===== config.mk =====
export PLATFORM = ihp-sg13g2
export DESIGN_NAME = rsa_modexp_engine_flat
export DESIGN_NICKNAME = d
export VERILOG_FILES = /design/src/rtl/rsa_pkg.sv /design/src/rtl/rsa_modexp_engine_if.sv /design/src/rtl/rsa_modmul_serial.sv /design/src/rtl/rsa_modexp_engine.sv /design/src/flat_wrapper.sv
export SDC_FILE = /design/constraint.sdc
export NUM_CORES = 1
export LEC_CHECK = 0
export BUFFER_PORTS_ARGS = -buffer_cell sg13g2_buf_1
export CAP_MARGIN = 5
export CORE_MARGIN = 24
export CORE_UTILIZATION = 60
export CTS_BUF_LIST = sg13g2_buf_4
export DETAILED_ROUTE_END_ITERATION = 10
export HOLD_SLACK_MARGIN = 0.03
export PLACE_DENSITY = 0.81
export SETUP_SLACK_MARGIN = 0.3
export SYNTH_ARGS = -nofsm -noshare
export SYNTH_HDL_FRONTEND = slang
export SYNTH_HIERARCHICAL = 1
export SYNTH_SLANG_ARGS = --single-unit

===== constraint.sdc =====
create_clock -name clk -period 5.26 [get_ports clk]
set_clock_uncertainty 0.1 [all_clocks]
set_input_delay 1.052 -clock clk [delete_from_list [all_inputs] [get_ports clk]]
set_output_delay 1.052 -clock clk [all_outputs]
set_load 0.05 [all_outputs]

===== src/rtl/rsa_pkg.sv =====
// Shared types and constants for the RSA modular exponentiation engine.
package rsa_pkg;

  localparam int RSA_WIDTH_DEFAULT = 16;

  typedef enum logic [2:0] {
    RSA_IDLE = 3'd0,
    RSA_LOAD = 3'd1,
    RSA_SQR  = 3'd2,
    RSA_MUL  = 3'd3,
    RSA_DONE = 3'd4
  } rsa_modexp_state_t;

  // Cycles taken by one serial modular multiply: one load cycle plus one per operand bit.
  function automatic int rsa_mul_cycles(input int width);
    return width + 1;
  endfunction

endpackage


===== src/rtl/rsa_modexp_engine_if.sv =====
// Request/response bundle between the key source and the modexp engine.
interface rsa_modexp_engine_if #(
  parameter int WIDTH = rsa_pkg::RSA_WIDTH_DEFAULT
);
  logic             start;
  logic             mode;
  logic [WIDTH-1:0] msg;
  logic [WIDTH-1:0] pub_exp;
  logic [WIDTH-1:0] priv_exp;
  logic [WIDTH-1:0] modulus;
  logic [WIDTH-1:0] result;
  logic             busy;
  logic             done;
  logic             err;

  modport master (
    output start, mode, msg, pub_exp, priv_exp, modulus,
    input  result, busy, done, err
  );

  modport slave (
    input  start, mode, msg, pub_exp, priv_exp, modulus,
    output result, busy, done, err
  );
endinterface


===== src/rtl/rsa_modmul_serial.sv =====
// Bit-serial modular multiplier p = a*b mod n, MSB first, exactly WIDTH+1 cycles per product.
module rsa_modmul_serial #(
  parameter int WIDTH = 16
) (
  input  logic             clk,
  input  logic             rst_n,
  input  logic             go,
  input  logic [WIDTH-1:0] a,
  input  logic [WIDTH-1:0] b,
  input  logic [WIDTH-1:0] n,
  output logic [WIDTH-1:0] p,
  output logic             rdy
);
  localparam int IW = $clog2(WIDTH);
  localparam int PW = WIDTH + 2;

  logic             busy_q, busy_d;
  logic [IW-1:0]    cnt_q, cnt_d;
  logic [WIDTH-1:0] a_q, a_d, b_q, b_d, n_q, n_d, p_q, p_d;
  logic [PW-1:0]    n_ext, step, s1;
  logic [WIDTH-1:0] s2;

  // With p < n and a < n the doubled sum stays below 3n, so two conditional subtracts reduce it.
  always_comb begin
    n_ext = {2'b00, n_q};
    step  = {1'b0, p_q, 1'b0} + (b_q[cnt_q] ? {2'b00, a_q} : {PW{1'b0}});
    s1    = (step >= n_ext) ? step - n_ext : step;
    s2    = (s1 >= n_ext) ? WIDTH'(s1 - n_ext) : WIDTH'(s1);
  end

  always_comb begin
    busy_d = busy_q;
    cnt_d  = cnt_q;
    a_d    = a_q;
    b_d    = b_q;
    n_d    = n_q;
    p_d    = p_q;
    if (busy_q) begin
      p_d   = s2;
      cnt_d = cnt_q - 1'b1;
      if (cnt_q == '0) busy_d = 1'b0;
    end else if (go) begin
      busy_d = 1'b1;
      cnt_d  = IW'(WIDTH - 1);
      a_d    = a;
      b_d    = b;
      n_d    = n;
      p_d    = '0;
    end
  end

  always_ff @(posedge clk) begin
    if (!rst_n) begin
      busy_q <= 1'b0;
      cnt_q  <= '0;
      a_q    <= '0;
      b_q    <= '0;
      n_q    <= '0;
      p_q    <= '0;
    end else begin
      busy_q <= busy_d;
      cnt_q  <= cnt_d;
      a_q    <= a_d;
      b_q    <= b_d;
      n_q    <= n_d;
      p_q    <= p_d;
    end
  end

  assign rdy = busy_q && (cnt_q == '0);
  assign p   = s2;
endmodule


===== src/rtl/rsa_modexp_engine.sv =====
// Left-to-right square-and-multiply modexp engine (msg^exp mod n) with range check.
// RSA_MODEXP_EARLY_EXIT_EN starts the scan at the highest set exponent bit instead of bit WIDTH-1.
module rsa_modexp_engine
  import rsa_pkg::*;
#(
  parameter int WIDTH = RSA_WIDTH_DEFAULT
) (
  input  logic               clk,
  input  logic               rst_n,
  rsa_modexp_engine_if.slave bus
);
  localparam int IW = $clog2(WIDTH);

  localparam logic [2:0] ST_IDLE = 3'(RSA_IDLE);
  localparam logic [2:0] ST_LOAD = 3'(RSA_LOAD);
  localparam logic [2:0] ST_SQR  = 3'(RSA_SQR);
  localparam logic [2:0] ST_MUL  = 3'(RSA_MUL);
  localparam logic [2:0] ST_DONE = 3'(RSA_DONE);

  logic [2:0]       state_q, state_d;
  logic [WIDTH-1:0] msg_q, msg_d, n_q, n_d, exp_q, exp_d, acc_q, acc_d;
  logic [WIDTH-1:0] result_q, result_d;
  logic [IW-1:0]    idx_q, idx_d;
  logic             mul_active_q, mul_active_d;
  logic             err_pend_q, err_pend_d;
  logic             err_q, err_d, done_q, done_d, busy_q, busy_d;

  logic             mul_go, mul_rdy;
  logic [WIDTH-1:0] mul_a, mul_p;

`ifdef RSA_MODEXP_EARLY_EXIT_EN
  logic [IW-1:0] msb_idx;
  always_comb begin
    msb_idx = '0;
    for (int i = 0; i < WIDTH; i++) begin
      if (exp_q[i]) msb_idx = IW'(i);
    end
  end
`endif

  assign mul_a = (state_q == ST_MUL) ? msg_q : acc_q;

  rsa_modmul_serial #(.WIDTH(WIDTH)) u_modmul (
    .clk   (clk),
    .rst_n (rst_n),
    .go    (mul_go),
    .a     (mul_a),
    .b     (acc_q),
    .n     (n_q),
    .p     (mul_p),
    .rdy   (mul_rdy)
  );

  always_comb begin
    state_d      = state_q;
    msg_d        = msg_q;
    n_d          = n_q;
    exp_d        = exp_q;
    acc_d        = acc_q;
    idx_d        = idx_q;
    mul_active_d = mul_active_q;
    err_pend_d   = err_pend_q;
    result_d     = result_q;
    err_d        = err_q;
    busy_d       = busy_q;
    done_d       = 1'b0;
    mul_go       = 1'b0;
    case (state_q)
      ST_IDLE: begin
        if (bus.start) begin
          msg_d   = bus.msg;
          n_d     = bus.modulus;
          exp_d   = bus.mode ? bus.priv_exp : bus.pub_exp;
          busy_d  = 1'b1;
          state_d = ST_LOAD;
        end
      end
      ST_LOAD: begin
        if ((n_q < WIDTH'(2)) || (msg_q >= n_q)) begin
          acc_d      = '0;
          err_pend_d = 1'b1;
          state_d    = ST_DONE;
        end else begin
          acc_d      = WIDTH'(1);
          err_pend_d = 1'b0;
`ifdef RSA_MODEXP_EARLY_EXIT_EN
          // The leading square would only square acc=1, so go straight to the multiply.
          if (exp_q == '0) begin
            state_d = ST_DONE;
          end else begin
            idx_d   = msb_idx;
            state_d = ST_MUL;
          end
`else
          idx_d   = IW'(WIDTH - 1);
          state_d = ST_SQR;
`endif
        end
      end
      ST_SQR, ST_MUL: begin
        if (!mul_active_q) begin
          mul_go       = 1'b1;
          mul_active_d = 1'b1;
        end else if (mul_rdy) begin
          mul_active_d = 1'b0;
          acc_d        = mul_p;
          if ((state_q == ST_SQR) && exp_q[idx_q]) begin
            state_d = ST_MUL;
          end else if (idx_q == '0) begin
            state_d = ST_DONE;
          end else begin
            idx_d   = idx_q - 1'b1;
            state_d = ST_SQR;
          end
        end
      end
      ST_DONE: begin
        result_d = acc_q;
        err_d    = err_pend_q;
        done_d   = 1'b1;
        busy_d   = 1'b0;
        state_d  = ST_IDLE;
      end
      default: state_d = ST_IDLE;
    endcase
  end

  always_ff @(posedge clk) begin
    if (!rst_n) begin
      state_q      <= ST_IDLE;
      msg_q        <= '0;
      n_q          <= '0;
      exp_q        <= '0;
      acc_q        <= '0;
      idx_q        <= '0;
      mul_active_q <= 1'b0;
      err_pend_q   <= 1'b0;
      result_q     <= '0;
      err_q        <= 1'b0;
      done_q       <= 1'b0;
      busy_q       <= 1'b0;
    end else begin
      state_q      <= state_d;
      msg_q        <= msg_d;
      n_q          <= n_d;
      exp_q        <= exp_d;
      acc_q        <= acc_d;
      idx_q        <= idx_d;
      mul_active_q <= mul_active_d;
      err_pend_q   <= err_pend_d;
      result_q     <= result_d;
      err_q        <= err_d;
      done_q       <= done_d;
      busy_q       <= busy_d;
    end
  end

  assign bus.result = result_q;
  assign bus.err    = err_q;
  assign bus.done   = done_q;
  assign bus.busy   = busy_q;
endmodule


===== src/flat_wrapper.sv =====
// flat-port wrapper written by rule: the top's interface ports become plain ports
module rsa_modexp_engine_flat import rsa_pkg::*;
#(
  parameter int WIDTH = RSA_WIDTH_DEFAULT
)
  (clk, rst_n, bus_start, bus_mode, bus_msg, bus_pub_exp, bus_priv_exp, bus_modulus, bus_result, bus_busy, bus_done, bus_err);
  rsa_modexp_engine_if #(.WIDTH(WIDTH)) bus_i ();
  input  logic clk;
  input  logic rst_n;
  input wire logic [$bits(bus_i.start)-1:0] bus_start;
  input wire logic [$bits(bus_i.mode)-1:0] bus_mode;
  input wire logic [$bits(bus_i.msg)-1:0] bus_msg;
  input wire logic [$bits(bus_i.pub_exp)-1:0] bus_pub_exp;
  input wire logic [$bits(bus_i.priv_exp)-1:0] bus_priv_exp;
  input wire logic [$bits(bus_i.modulus)-1:0] bus_modulus;
  output wire logic [$bits(bus_i.result)-1:0] bus_result;
  output wire logic [$bits(bus_i.busy)-1:0] bus_busy;
  output wire logic [$bits(bus_i.done)-1:0] bus_done;
  output wire logic [$bits(bus_i.err)-1:0] bus_err;
  assign bus_i.start = bus_start;
  assign bus_i.mode = bus_mode;
  assign bus_i.msg = bus_msg;
  assign bus_i.pub_exp = bus_pub_exp;
  assign bus_i.priv_exp = bus_priv_exp;
  assign bus_i.modulus = bus_modulus;
  assign bus_result = bus_i.result;
  assign bus_busy = bus_i.busy;
  assign bus_done = bus_i.done;
  assign bus_err = bus_i.err;
  rsa_modexp_engine #(.WIDTH(WIDTH)) u_core (.clk(clk), .rst_n(rst_n), .bus(bus_i));
endmodule

==> results of run 1 <==
## stage by stage
step,total power [mW],worst slack [ns]
floorplan,2.69,0.951
global placement,2.84,0.296
global route,3.80,0.0747
CTS,3.52,0.312
detailed placement,2.86,0.0848
finish,3.64,0.331
## report_power, final
| group | internal, mW | switching, mW |
|---|---|---|
| Sequential | 1.75 | 0.0611 |
| Clock | 0.341 | 0.309 |
| Combinational | 0.523 | 0.656 |
## metal layers
metal   GRT usage, %  wire length, um  share of wire [%]  vias to the layer above
Metal1             -                -                  -                     5860
Metal2          26.1            22500                 49                     5290
Metal3          17.4            20900                 45                      482
Metal4        0.0625             2470                5.4                        8
Metal5             0               77               0.17                        -
## cell type report
class | instances | area, sq um
Clock buffer | 49 | 711
Clock inverter | 1 | 5.44
Fill cell | 1715 | 10700
Sequential cell | 161 | 7900
Multi-Input combinational cell | 1144 | 12000
Inverter | 69 | 390
Tie cell | 161 | 1170
Timing Repair Buffer | 286 | 2210
## registers in the layout, summed over array words and instances, names as in the netlist, 3 cells and up
signal,cells
u_core/acc_q,16
u_core/bus.result,16
u_core/exp_q,16
u_core/idx_q,4
u_core/msg_q,16
u_core/n_q,16
u_core/state_q,3
u_core/u_modmul/a_q,16
u_core/u_modmul/b_q,16
u_core/u_modmul/cnt_q,4
u_core/u_modmul/n_q,16
u_core/u_modmul/p_q,16
## layout by cell type (no fill, tap or decap), types with 8 or more instances in the layout
cell type and n:
a22oi_1 57, nor4_2 9, nor2_1 145, nand4_1 13
and3_1 14, nand2b_1 75, and2_1 85, inv_1 68
nor3_1 32, nand2_1 120, or4_1 9, o21ai_1 84
a221oi_1 34, nand3b_1 8, buf_1 254, xnor2_1 55
or2_1 16, tiehi 161, a21oi_1 136, mux2_1 65
dfrbpq_1 156, nand3_1 39, nor2b_1 38, xor2_1 21
nor4_1 8, or3_1 8, buf_2 25, buf_4 52
a21o_1 32
## worst min-delay path, delay by kind of cell, from the launching register on
| kind | cells | cell delay (ns) |
|---|---|---|
| flops | 1 | 0.18 |
| simple gates | 1 | 0.03 |
| compound gates | 1 | 0.05 |
## what timing repair did
item                       in CTS  in global routing
setup buffers                  14                 54
gates resized for setup         2                 31
setup endpoints to repair      28                 32
pin swaps                      12                 53
## worst max-delay path by stage
| stage | end | slack (ns) | cells past startpoint | start |
|---|---|---|---|---|
| 2_1_floorplan | u_core/acc_q[1] | 0.95 | 32 | u_core/u_modmul/cnt_q[1] |
| 3_3_place_gp | u_core/acc_q[6] | 0.30 | 28 | u_core/u_modmul/a_q[1] |
| 3_5_place_dp | u_core/acc_q[6] | 0.08 | 30 | u_core/u_modmul/a_q[1] |
| 4_1_cts | u_core/acc_q[6] | 0.31 | 32 | u_core/u_modmul/a_q[1] |
| 5_1_grt | u_core/acc_q[6] | 0.07 | 34 | u_core/u_modmul/cnt_q[1] |
| 6_report | u_core/acc_q[2] | 0.33 | 31 | u_core/u_modmul/cnt_q[1] |
## logic make-up after synthesis
kind of cell	Yosys count	share of synthesized area, %
flip-flops	161	36.7
AO/OA/AOI/OAI	350	16.8
AND/OR/NAND/NOR	644	26.5
buffers and inverters	201	8.05
other	2	0.0674
XOR/XNOR	76	5.13
multiplexers	74	6.81
==> results_dict.tcl, run 1 <==
set metrics [dict create \
    grt_setup_unrepaired "yes" \
    antenna_cells 0 \
    ys_types 43 \
    fp.dieW_um 237 \
    crit_family "compound AO/OA/AOI/OAI gates" \
    overflow 0 \
    netlist.area_leader.share_pct 36.7 \
    end_kind "flop" \
    synth_area_sq_um 21500 \
    antenna_found_initial 0 \
    hold_class "reg -> reg" \
    drc 0 \
    ys_ff_latch 161 \
    synth_most_common_cell "dfrbpq_1" \
    worstPathRequired_ns 5.43 \
    finish.utilization_pct 69.5 \
    finalWirelength_um 45900 \
    final_area_sq_um 24300 \
    grt_pass1_wl_um 71300 \
    setup_viol 0 \
    fmax_mhz 203 \
    cpMaxStageDelayCell "mux4_1" \
    fp.dieH_um 237 \
    drt_iter0_drc 845 \
    slowest_delay_ns 0.28 \
    ir_drop_mv 4.18 \
    ant_nets 0 \
    reg2reg_to "u_core/acc_q[2]" \
    rows 49 \
    postPlaceCellArea_sq_um 22900 \
    placedCellCount 1753 \
    arrival_ns 5.10 \
    leakagePower_nw 781 \
    maxCapViolCount 0 \
    clkLatencyLatePin_ns 0.40 \
    core_area_sq_um 35000 \
    r2r-start "u_core/u_modmul/cnt_q[1]" \
    grt_pass1_vias 11100 \
    syn_inst 1508 \
    crit_buf_inv 5 \
    tap_cells 0 \
    outcome "finished with violations" \
    fin_crit_ns 4.93 \
    grt_util_all_layers_pct 10.7 \
    synth_ff_type "dfrbpq_1" \
    yosysSeqAreaShare_pct 36.7 \
    hp-start "u_core/bus.busy" \
    synth.area.top_cells "dfrbpq_1 (37%), a21oi_1 (5.8%), mux2_1 (5.6%)" \
    ctsHoldBuffers 0 \
    vias 11600 \
    p_per_area_nw_per_um2 150 \
    nets 1940 \
    fin_cells 1871 \
    finalSetupTns_ns 0 \
    drv_fanout 1 \
    synth_top_area_cell "dfrbpq_1" \
    worstSetupStartpointType "flop" \
    fin_crit_sh_pct 93.7 \
    syn_to_final_growth_pct 13.1 \
    clk_pin_slew_ns 0.05 \
    synth_commonest_cells "dfrbpq_1 (161), nor2_1 (147), a21oi_1 (137)" \
    hpwl_um 35600 \
    cts_tree "built" \
    violations "max-fanout violations" \
    firstDrtPassIters 4 \
    yosys_warnings 5 \
    whs_endpoint "u_core/bus.busy" \
    via_per_inst 6.22 \
    syn_area_per_cell_sq_um 14.3 \
    holdPathStages 2 \
    cts_buffer_depth 3 \
    cts_root_buf "buf_4" \
    slew_headroom_pct 79.1 \
    cts_made_buffers 49 \
    crit_type "reg -> reg" \
    start_util_pct 61.4 \
    io_buffers 86 \
    drv_slew 0 \
    io_pins 87 \
    grt_start_max_net_pins 17 \
    drive_above_1_share_pct 6.79 \
    hold_violations 0 \
    clock_tree.htree_level_count 5 \
    timing.reg2reg.setup_slack_ns 0.33 \
    worst_pin_slew_ns 0.525 \
    dieArea_sq_um 56400 \
    globalplace.congestion 0.534 \
    r2r_cells 31 \
    clock_sinks 161 \
    hold_slack_ns 0.191 \
    path_max_fanout 8 \
    route.detailed.wl_per_inst_um 24.5 \
]
(Power assumes the default switching activity.)
==> run 2, diff against run 1 <==
- CORE_UTILIZATION: 60 -> 63
- PLACE_DENSITY: 0.81 -> 0.84
==> run 2 against run 1 <==
Compared with the run above:
- total power is 0.19% higher
- global-route usage is 0.30 points higher
- the run still ends with max-fanout violations unresolved
- clock power is 0.8% lower
- register-to-register slack worse by 0.11 ns
- hold slack hardly changed
- routed wire length is 2.6% higher
==> results_dict.tcl, run 2 (synthesis results as in run 1) <==
set metrics [dict create \
    placedCellCount 1751 \
    antenna_cells 0 \
    cts_buffer_depth 3 \
    cts_made_buffers 49 \
    path_max_fanout 6 \
    p_per_area_nw_per_um2 149 \
    antenna_found_initial 0 \
    end_kind "flop" \
    route.metal3.wl_um 21100 \
    ant_nets 0 \
    hold_violations 0 \
    cts_tree "built" \
    worstSetupStartpointType "flop" \
    postPlaceCellArea_sq_um 22900 \
    syn_to_final_growth_pct 14.0 \
    fin_cells 1899 \
    grt_start_max_net_pins 17 \
    fin_crit_sh_pct 95.8 \
    wirelength_metal2_um 22400 \
    io_buffers 86 \
    route.detailed.wl_per_inst_um 24.8 \
    slew_headroom_pct 80.8 \
    clock_tree.htree_level_count 5 \
    setup_viol 0 \
    fmax_mhz 198 \
    hold_slack_ns 0.191 \
    nets 1968 \
    final_area_sq_um 24500 \
    grt_util_all_layers_pct 11.0 \
    dp_slack_ns 0.0778 \
    finalSetupTns_ns 0 \
    leakagePower_nw 684 \
    dieArea_sq_um 54200 \
    tap_cells 0 \
    start_util_pct 64.2 \
    final_common_cell "buf_1" \
    crit_top_cell "buf_1" \
    wl_metal4_um 3610 \
    drc 0 \
    drv_fanout 1 \
    globalplace.congestion 0.540 \
    drive_above_1_share_pct 6.42 \
    ctsHoldBuffers 0 \
    outcome "finished with violations" \
    core_area_sq_um 33500 \
    violations "max-fanout violations" \
    setup_ws_ns 0.222 \
    worst_pin_slew_ns 0.481 \
    crit_buf_inv 16 \
    grt_pass1_vias 11100 \
    fp.dieH_um 233 \
    fin_crit_ns 5.04 \
    grt_setup_unrepaired "yes" \
    io_pins 87 \
    via_per_inst 6.27 \
    hold_class "reg -> reg" \
    clkLatencyLatePin_ns 0.40 \
    final_cell_mix "buf_1 (289), tiehi (161), dfrbpq_1 (154)" \
    drt_iter0_drc 902 \
    finish.utilization_pct 73.2 \
    crit_type "reg -> reg" \
    finalWirelength_um 47100 \
    cpMaxStageDelayCell "a221oi_1" \
    clock_sinks 161 \
    fp.dieW_um 233 \
    maxCapViolCount 0 \
    slowest_delay_ns 0.25 \
    fin_total_pwr_mw 3.65 \
    rows 48 \
    overflow 0 \
    arrival_ns 5.20 \
    drv_slew 0 \
    hpwl_um 35800 \
    firstDrtPassIters 5 \
    grt_pass1_wl_um 71400 \
    cts_root_buf "buf_4" \
    vias 11900 \
    ir_drop_mv 2.42 \
    crit_family "compound AO/OA/AOI/OAI gates" \
    worstPathRequired_ns 5.42 \
    clk_pin_slew_ns 0.04 \
]
run 2: changes by cell type in the layout (fill, tap and decap cells not counted), moves of 2 or more:
| cell | change |
|---|---|
| a21oi_1 | -3 |
| a21oi_2 | +3 |
| buf_1 | +35 |
| buf_2 | -9 |
| buf_8 | +2 |
| dfrbpq_1 | -2 |
| dfrbpq_2 | +2 |
| nor4_1 | +2 |
| nor4_2 | -2 |
run 2: metal layers:
metal	track usage, %	share of wire [%]	vias up
Metal1	-	-	5926
Metal2	26.7	47	5350
Metal4	0.184	7.7	8
Metal3	17.9	45	615
Metal5	0	0.12	-
run 2: timing repair:
action | 4_1_cts | 5_1_grt
pin swaps | 8 | 52
cloned | 0 | 0
setup endpoints to repair | 28 | 32
resized for setup | 2 | 38
setup buffers | 9 | 89
run 2: final timing paths:
path,start,end,slack (ns),depth (start not counted)
worst min register to register,u_core/bus.busy,u_core/bus.busy,0.19,2
worst max register to register,u_core/u_modmul/p_q[1],u_core/acc_q[1],0.22,38
worst max-delay path,u_core/u_modmul/p_q[1],u_core/acc_q[1],0.22,38
worst min-delay path,u_core/bus.busy,u_core/bus.busy,0.19,2
run 2: power breakdown:
part | total [mW] | internal (mW) | switching (mW)
Clock | 0.646 | 0.341 | 0.305
Combinational | 1.19 | 0.526 | 0.664
Sequential | 1.81 | 1.75 | 0.0605
run 2: layout make-up:
type	instances	area (sq um)
multi-input cells	1144	11900
fillers	1555	8990
flip-flops and latches	161	7900
repair buffers	314	2430
tie cells	161	1170
clock buffers	49	711
inverters	69	383
clock inverters	1	5.44
run 2: tightest hold or removal path: cells and delay by family (launching register included):
family	cells	cell delay, ns
DFF	1	0.18
and+or+nand+nor	1	0.03
AOI/OAI and AO/OA	1	0.05
